File: config.mk
export PLATFORM = asap7
export DESIGN_NAME = mips_program_loader
export DESIGN_NICKNAME = d
export VERILOG_FILES = /design/src/rtl/mips_program_loader.sv
export SDC_FILE = /design/constraint.sdc
export NUM_CORES = 1
export LEC_CHECK = 0
export ABC_CLOCK_PERIOD_IN_PS = 650
export BUFFER_PORTS_ARGS = -buffer_cell BUFx2_ASAP7_75t_R
export CORE_MARGIN = 3
export CORE_UTILIZATION = 61
export CORNER = BC
export DETAILED_ROUTE_END_ITERATION = 6
export PLACE_DENSITY = 0.95
export SLEW_MARGIN = 30
export SYNTH_ARGS = -nofsm -noshare
export SYNTH_HDL_FRONTEND = slang
export SYNTH_SLANG_ARGS = --single-unit
File: constraint.sdc
# times in ps, capacitances in fF
create_clock -name clock -period 650 [get_ports clock]
set_input_delay 65 -clock clock [delete_from_list [all_inputs] [get_ports clock]]
set_output_delay 65 -clock clock [all_outputs]
set_load 5 [all_outputs]
File: src/rtl/mips_program_loader.sv
// mips_program_loader
//   Stream-driven boot/debug loader for the pipelined MIPS core. Words arrive
//   over a valid/ready stream. In IDLE each word is decoded as a command
//   (opcode [31:28], count [27:16], base [15:0]). Load commands switch to a
//   payload state in which each word is written to instruction or data
//   memory at an auto-incrementing, wrapping word address. The loader also
//   holds the core in reset (cpuHold) until a run command arrives.
//
// Ports
//   clock, resetMachine      : clock and synchronous active-high reset
//   loadValid/loadData/      : input word stream; loadReady is low only
//   loadReady                  during the reset cycle
//   imemWriteEnable/Address  : instruction-memory write port (registered)
//   dmemWriteEnable/Address  : data-memory write port (registered)
//   memWriteData             : write data shared by both memories
//   cpuHold                  : pipeline hold request, set out of reset
//   loaderBusy               : high while payload words are outstanding
//   errorFlag                : sticky protocol error, cleared by reset only
//   wordsWritten             : saturating count of payload words written
module mips_program_loader #(
    parameter int IMEM_ADDR_WIDTH = 10,
    parameter int DMEM_ADDR_WIDTH = 10
) (
    input  logic                       clock,
    input  logic                       resetMachine,
    input  logic                       loadValid,
    input  logic [31:0]                loadData,
    output logic                       loadReady,
    output logic                       imemWriteEnable,
    output logic [IMEM_ADDR_WIDTH-1:0] imemWriteAddress,
    output logic                       dmemWriteEnable,
    output logic [DMEM_ADDR_WIDTH-1:0] dmemWriteAddress,
    output logic [31:0]                memWriteData,
    output logic                       cpuHold,
    output logic                       loaderBusy,
    output logic                       errorFlag,
    output logic [15:0]                wordsWritten
);

    typedef enum logic [1:0] {
        ST_IDLE,
        ST_LOAD_IMEM,
        ST_LOAD_DMEM
    } state_t;

    localparam logic [3:0] OP_LOAD_IMEM = 4'h1;
    localparam logic [3:0] OP_LOAD_DMEM = 4'h2;
    localparam logic [3:0] OP_RUN       = 4'h3;
    localparam logic [3:0] OP_HALT      = 4'h4;

    localparam logic [IMEM_ADDR_WIDTH-1:0] IMEM_ONE = 1;
    localparam logic [DMEM_ADDR_WIDTH-1:0] DMEM_ONE = 1;

    state_t                     state_q, state_d;
    logic [11:0]                remaining_q, remaining_d;
    logic [IMEM_ADDR_WIDTH-1:0] imem_ptr_q, imem_ptr_d;
    logic [DMEM_ADDR_WIDTH-1:0] dmem_ptr_q, dmem_ptr_d;
    logic                       imem_we_q, imem_we_d;
    logic [IMEM_ADDR_WIDTH-1:0] imem_addr_q, imem_addr_d;
    logic                       dmem_we_q, dmem_we_d;
    logic [DMEM_ADDR_WIDTH-1:0] dmem_addr_q, dmem_addr_d;
    logic [31:0]                wdata_q, wdata_d;
    logic                       hold_q, hold_d;
    logic                       error_q, error_d;
    logic [15:0]                words_q, words_d;

    logic        accept;
    logic [3:0]  opcode;
    logic [11:0] count;
    logic [15:0] base;

    assign loadReady = ~resetMachine;
    assign accept    = loadValid & loadReady;
    assign opcode    = loadData[31:28];
    assign count     = loadData[27:16];
    assign base      = loadData[15:0];

    always_ff @(posedge clock) begin
        if (resetMachine) begin
            state_q     <= ST_IDLE;
            remaining_q <= '0;
            imem_ptr_q  <= '0;
            dmem_ptr_q  <= '0;
            imem_we_q   <= 1'b0;
            imem_addr_q <= '0;
            dmem_we_q   <= 1'b0;
            dmem_addr_q <= '0;
            wdata_q     <= '0;
            hold_q      <= 1'b1;
            error_q     <= 1'b0;
            words_q     <= '0;
        end else begin
            state_q     <= state_d;
            remaining_q <= remaining_d;
            imem_ptr_q  <= imem_ptr_d;
            dmem_ptr_q  <= dmem_ptr_d;
            imem_we_q   <= imem_we_d;
            imem_addr_q <= imem_addr_d;
            dmem_we_q   <= dmem_we_d;
            dmem_addr_q <= dmem_addr_d;
            wdata_q     <= wdata_d;
            hold_q      <= hold_d;
            error_q     <= error_d;
            words_q     <= words_d;
        end
    end

    always_comb begin
        state_d     = state_q;
        remaining_d = remaining_q;
        imem_ptr_d  = imem_ptr_q;
        dmem_ptr_d  = dmem_ptr_q;
        imem_we_d   = 1'b0;
        imem_addr_d = imem_addr_q;
        dmem_we_d   = 1'b0;
        dmem_addr_d = dmem_addr_q;
        wdata_d     = wdata_q;
        hold_d      = hold_q;
        error_d     = error_q;
        words_d     = words_q;

        if (accept) begin
            case (state_q)
                ST_IDLE: begin
                    case (opcode)
                        OP_LOAD_IMEM: begin
                            // Loading into a running core is rejected before the
                            // count is looked at, so a zero-count load is an error too.
                            if (!hold_q) begin
                                error_d = 1'b1;
                            end else if (count != 12'd0) begin
                                imem_ptr_d  = base[IMEM_ADDR_WIDTH-1:0];
                                remaining_d = count;
                                state_d     = ST_LOAD_IMEM;
                            end
                        end
                        OP_LOAD_DMEM: begin
                            if (!hold_q) begin
                                error_d = 1'b1;
                            end else if (count != 12'd0) begin
                                dmem_ptr_d  = base[DMEM_ADDR_WIDTH-1:0];
                                remaining_d = count;
                                state_d     = ST_LOAD_DMEM;
                            end
                        end
                        OP_RUN:  hold_d  = 1'b0;
                        OP_HALT: hold_d  = 1'b1;
                        default: error_d = 1'b1;
                    endcase
                end
                ST_LOAD_IMEM, ST_LOAD_DMEM: begin
                    wdata_d = loadData;
                    if (state_q == ST_LOAD_IMEM) begin
                        imem_we_d   = 1'b1;
                        imem_addr_d = imem_ptr_q;
                        imem_ptr_d  = imem_ptr_q + IMEM_ONE;
                    end else begin
                        dmem_we_d   = 1'b1;
                        dmem_addr_d = dmem_ptr_q;
                        dmem_ptr_d  = dmem_ptr_q + DMEM_ONE;
                    end
                    if (words_q != 16'hFFFF) begin
                        words_d = words_q + 16'd1;
                    end
                    remaining_d = remaining_q - 12'd1;
                    if (remaining_q == 12'd1) begin
                        state_d = ST_IDLE;
                    end
                end
                default: state_d = ST_IDLE;
            endcase
        end
    end

    assign imemWriteEnable  = imem_we_q;
    assign imemWriteAddress = imem_addr_q;
    assign dmemWriteEnable  = dmem_we_q;
    assign dmemWriteAddress = dmem_addr_q;
    assign memWriteData     = wdata_q;
    assign cpuHold          = hold_q;
    assign loaderBusy       = (state_q != ST_IDLE);
    assign errorFlag        = error_q;
    assign wordsWritten     = words_q;

endmodule

==> out/summary.txt, run 1 <==
Minimum clock period -> 329 ps
Final RePlAce weighted congestion -> 0.557
Achievable Freq -> 3040 MHz
Setup crit end kind -> flop
Setup repair bufs after CTS -> 0
Global-route wire length before repair -> 2830 um
Fin. Hold Viols -> 0
Number of library cell types mapped by synthesis -> 36
CP delay by family, top -> simple AND/OR/NAND/NOR gates
Syn nets -> 663
Slew Limit Fails -> 0
Fin Setup TNS -> 0 ps
CP Max Fanout -> 52
Overflow after GRT -> 0
Tcrit/Tclk final -> 0.507
Num ports -> 109
RSZ-0062 raised after global routing -> false
Critical-path cell list -> XNOR2x2 -> OR3x1 -> OR3x1 -> NAND2x1 -> AND3x1
Busiest grt layer -> M3
Antenna diodes -> 0
Final Skew -> 3.42 ps
FF-to-FF path depth -> 5
Initial Util -> 0.639
Largest net degree at the start of global routing -> 80
Leakage power total -> 55.7 nW
Max cap viols -> 0
DRC -> 0
TritonCTS Buffers -> 9
Hold Crit Depth -> 2
FF+latch area -> 30.9 um2
M2 WL -> 570 um
Die area -> 297 um2
Core region area -> 121 um2
Ys async rst share -> 0
Detailed-route via count -> 6173
Root buffer cell -> BUFx4
H-tree lvl count -> 3
Least-Margin Pin Slew -> 185 ps
Avg Synthesized Cell Area -> 0.123 um2
Worst-path clk slew -> 22 ps
CP dominant cell by count -> OR3x1
DR WL M4 -> 222 um
Synth-to-Final Area Change -> 12.0%
CTS tree -> done
Non-Filler Instances -> 792
M3 WL post-DR -> 881 um
Number of cells upsized or downsized after cts -> 0
Yosys reg bits -> 106
Pre-antenna DRT Iters -> 4
Status -> finished, final reports clean
Critical Path Source Type -> flop
Die Span Y -> 17.2 um
Clock insertion delay at the later pin of the skew report -> 50 ps
Row count -> 40
M4 Use GR -> 0.0258
Drt wl/cell -> 2.30 um
CP arrival -> 372 ps
Clk sink count -> 106
Crit path kind -> reg -> reg
Slowest CP cell -> OR3x1
Top-count cell post-synth -> DFFHQNx1
Final nets -> 742
Remaining antenna violation count -> 0
Peak VDD IR -> 0.00409 V
Clock buffer depth -> 2
Hold buffer count at CTS -> 0
Reg-to-reg slack, setup -> 321 ps
M2 Use GR -> 0.142
M3 Usage GRT -> 0.145
Post-synth top area share -> 0.401
Hold WS -> 26.7 ps
Multi-input gate area -> 38.3 um2
Synth warn -> 1
Slowest Stage Delay on Critical Path -> 90 ps
Slew Limit Headroom -> 0.423
Number of port buffers -> 108
Levels on crit path -> 5
GRT Total Usage -> 0.0719
Vias in the first global route -> 5534
Fillers -> 575
Post-Syn Area -> 77.1 um2
Detailed Place HPWL -> 1370 um
Critical path buffers and inverters -> 0
Placed cell count -> 776
Post-synth top cells -> DFFHQNx1, INVx1, AO21x1, NAND2x1, AND3x1
Pwr Density -> 5780 nW/um2
Cells after Synth -> 628
Cell taking the most area after synthesis -> DFFHQNx1
Sequential element share of the synthesized area -> 0.401
Synth Flop Type -> DFFHQNx1
Endpoints failing setup -> 0
Total Wirelength -> 1820 um
Die Wd -> 17.2 um
Worst path required time -> 692 ps
Synth top area cells -> DFFHQNx1, AO21x1, NAND2x1, AND3x1, INVx1
Worst hold path type -> in -> reg
Vias per inst -> 7.79
Share of cells above drive strength 1 -> 0.263
First DRT Iteration DRCs -> 173
## flip-flops by register name, indices dropped and copies added, names as in the netlist
register and flops:
imemWriteAddress 10, memWriteData 32, imemWriteEnable 1, errorFlag 1, cpuHold 1, wordsWritten 16, dmemWriteEnable 1, imem_ptr_q 10
dmem_ptr_q 10, dmemWriteAddress 10, remaining_q 12, state_q 2
## layout make-up
type	count	area share
clock buffer	14	0.0233
clock inverter	2	0.00169
inverter	104	0.0529
multi-input combinational	376	0.444
sequential	106	0.358
tap	80	0.0270
timing repair buffer	110	0.0932
## metal layers
| layer | up-vias | part of all wire |
|---|---|---|
| M2 | 3201 | 0.31 |
| M3 | 537 | 0.48 |
| M7 | - | 0 |
| M4 | 123 | 0.12 |
| M6 | 0 | 0 |
| M1 | 2312 | - |
| M5 | 0 | 0.079 |
## path summary, 6_finish.rpt
check / start / to
worst max-delay path: state_q[1] / wordsWritten[11]
worst min register to register: errorFlag / errorFlag
worst max register to register: state_q[1] / wordsWritten[11]
worst min-delay path: loadData[10] / memWriteData[10]
## power breakdown
group | leakage [nW] | internal (mW) | switching (mW)
combinational | 36.5 | 0.0298 | 0.0447
clock | 1.83 | 0.0816 | 0.0821
sequential | 17.4 | 0.255 | 0.00577
total | 55.7 | 0.366 | 0.133
## logic make-up after synthesis
group                     share of synthesized area
buffers and inverters                         0.102
AOI/OAI and AO/OA                             0.231
xor gates and xnor gates                     0.0106
DFF                                           0.401
and+or+nand+nor                               0.256
## cell usage in the layout (no fill, tap or decap), drive strengths merged
cell,instances
AND2,12
AND3,58
AND4,11
AND5,7
AO21,71
AO22,7
AO31,3
AO32,12
AOI21,17
AOI211,3
AOI221,6
BUF,124
DFFHQN,106
INV,106
NAND2,59
NAND3,2
NOR2,13
NOR3,1
OA21,5
OA211,22
OA31,1
OAI21,13
OR2,5
OR3,14
OR4,22
OR5,7
XNOR2,3
XOR2,2
## stage by stage
step / setup slack (ps) / util / cell area (um2) / power (mW)
global placement: 322 / 0.697 / 84.2 / 0.343
detailed placement: 320 / 0.697 / 84.2 / 0.344
global route: 313 / 0.715 / 86.3 / 0.509
CTS: 320 / 0.715 / 86.3 / 0.498
finish: 321 / 0.715 / 86.3 / 0.499
floorplan: 424 / - / 77.1 / 0.329
(Power assumes the default switching activity.)
==> run 2: changes to the inputs <==
ABC_CLOCK_PERIOD_IN_PS = 340   (was 650)
CORE_UTILIZATION = 57   (was 61)
PLACE_DENSITY = 0.91   (was 0.95)
clock period = 340 ps   (was 650 ps; I/O delays follow)
==> out/summary.txt, run 2 (synthesis gave the netlist of run 1 again) <==
Number of port buffers -> 108 (unchanged)
Peak VDD IR -> 0.00468 V (was 0.00409 V)
Die area -> 311 um2 (was 297 um2)
Critical path origin -> state_q[0] (was state_q[1])
Worst-path clk slew -> 23 ps (was 22 ps)
Clock buffer depth -> 2 (unchanged)
Critical Path Source Type -> flop (unchanged)
Tcrit/Tclk final -> 0.808 (was 0.507)
Achievable Freq -> 3640 MHz (was 3040 MHz)
Critical-path cell list -> NAND2x1 -> OR4x1 -> AND4x1 -> AND5x1 -> OR4x1 (was XNOR2x2 -> OR3x1 -> OR3x1 -> NAND2x1 -> AND3x1)
Critical path buffers and inverters -> 0 (unchanged)
Most common cell after layout, fill and taps aside -> BUFx2 (unchanged)
Root buffer cell -> BUFx4 (unchanged)
Crit Reg-Reg Startpoint -> state_q[0] (was state_q[1])
Synth-to-Final Area Change -> 16.3% (was 12.0%)
Final nets -> 780 (was 742)
Share of cells above drive strength 1 -> 0.300 (was 0.263)
Fin Setup TNS -> 0 ps (unchanged)
Fillers -> 618 (was 575)
Overflow after GRT -> 0 (unchanged)
Initial Util -> 0.588 (was 0.639)
Final Power -> 975 uW (was 499 uW)
First DRT Iteration DRCs -> 169 (was 173)
CP dominant cell by count -> OR4x1 (was OR3x1)
Die Span Y -> 17.6 um (was 17.2 um)
DRC -> 0 (unchanged)
Clock insertion delay at the later pin of the skew report -> 51 ps (was 50 ps)
Vias in the first global route -> 5587 (was 5534)
Core region area -> 131 um2 (was 121 um2)
Final Skew -> 3.86 ps (was 3.42 ps)
Leakage power total -> 58.1 nW (was 55.7 nW)
CTS tree -> done (unchanged)
Status -> finished, final reports clean (unchanged)
M3 WL post-DR -> 963 um (was 881 um)
GRT Total Usage -> 0.0698 (was 0.0719)
M2 WL -> 556 um (was 570 um)
Pre-antenna DRT Iters -> 4 (unchanged)
Fin. Hold Viols -> 0 (unchanged)
Die Wd -> 17.6 um (was 17.2 um)
DR WL M4 -> 251 um (was 222 um)
Worst hold path type -> in -> reg (unchanged)
Pwr Density -> 10900 nW/um2 (was 5780 nW/um2)
Worst path required time -> 383 ps (was 692 ps)
Number of cells upsized or downsized after cts -> 0 (unchanged)
Setup crit end kind -> flop (unchanged)
Max cap viols -> 0 (unchanged)
Largest net degree at the start of global routing -> 53 (was 80)
Global-route wire length before repair -> 2800 um (was 2830 um)
Minimum clock period -> 275 ps (was 329 ps)
Final RePlAce weighted congestion -> 0.563 (was 0.557)
Antenna diodes -> 0 (unchanged)
Endpoints failing setup -> 0 (unchanged)
CP Max Fanout -> 19 (was 52)
Clk sink count -> 106 (unchanged)
Design area -> 89.7 um2 (was 86.3 um2)
Remaining antenna violation count -> 0 (unchanged)
Drt wl/cell -> 2.22 um (was 2.30 um)
Most frequent cells in the layout -> BUFx2, DFFHQNx1, INVx1, AO21x1, NAND2x1 (unchanged)
Least-Margin Pin Slew -> 125 ps (was 185 ps)
Slew Limit Headroom -> 0.611 (was 0.423)
Num ports -> 109 (unchanged)
Placed cell area -> 85.0 um2 (was 84.2 um2)
CP arrival -> 318 ps (was 372 ps)
H-tree lvl count -> 3 (unchanged)
CP delay by family, top -> simple AND/OR/NAND/NOR gates (unchanged)
Detailed-route via count -> 6139 (was 6173)
Largest register FFs -> 32 (unchanged)
TritonCTS Buffers -> 9 (unchanged)
Slowest Stage Delay on Critical Path -> 74 ps (was 90 ps)
Crit path kind -> reg -> reg (unchanged)
RSZ-0062 raised after global routing -> false (unchanged)
Hold path start -> loadData[29] (was loadData[10])
Slowest CP cell -> AND4x1 (was OR3x1)
Row count -> 42 (was 40)
Total Wirelength -> 1860 um (was 1820 um)
Slew Limit Fails -> 0 (unchanged)
Vias per inst -> 7.36 (was 7.79)
Detailed Place HPWL -> 1390 um (was 1370 um)
## run 2: changes by cell type in the layout (fill, tap and decap cells not counted)
cell / delta
BUFx3: +8
BUFx24: +1
BUFx2: +29
CKINVDCx5p33: +1
BUFx12: -2
BUFx4f: +1
## run 2: power by group
part / total (mW) / switching, mW / internal (mW) / leakage (nW)
clock network: 0.326 / 0.164 / 0.162 / 1.96
registers: 0.498 / 0.0113 / 0.487 / 17.4
logic: 0.151 / 0.0874 / 0.0634 / 38.7
## run 2: stage by stage
step / setup WS (ps) / hold WS (ps) / utilization / cells
2_1_floorplan: 114 / 35.3 / - / 628
5_1_grt: 59.6 / 0.965 / 0.684 / 834
6_report: 65.3 / 3.91 / 0.684 / 834
4_1_cts: 71.9 / 0.516 / 0.683 / 832
3_5_place_dp: 68.8 / 36.5 / 0.649 / 788
3_3_place_gp: 75.4 / 36.3 / 0.649 / 788
## run 2: timing repair
item	CTS	global route
hold buffers	28	2
setup buffers	0	0
hold endpoints to repair	28	2
## run 2: final cells by class
class / count / area [um2] / share of cell area
sequential: 106 / 30.9 / 0.345
inverter: 104 / 4.56 / 0.0509
clock buffer: 13 / 2.03 / 0.0226
multi-input combinational: 376 / 38.3 / 0.427
clock inverter: 3 / 0.467 / 0.00520
timing repair buffer: 148 / 10.9 / 0.122
tap: 84 / 2.45 / 0.0273
## run 2: worst reg2reg max path, stage by stage (launching register included)
cell	delay [ps]
DFFHQNx1	69
NAND2x1	37
OR4x1	30
AND4x1	76
AND5x1	42
OR4x1	14
## run 2: layer usage
metal / global-route usage / part of all wire
M2: 0.127 / 0.30
M7: 0 / 0
M4: 0.0383 / 0.14
M6: 0 / 0
M5: 0.0199 / 0.045
M3: 0.152 / 0.52
## run 2: worst paths after layout
| check | depth (start not counted) | slack (ps) | endpoint |
|---|---|---|---|
| setup / recovery | 5 | 65 | dmem_ptr_q[8] |
| hold / removal | 2 | 4 | memWriteData[29] |
| setup reg to reg | 5 | 65 | dmem_ptr_q[8] |
| hold reg to reg | 1 | 37 | errorFlag |
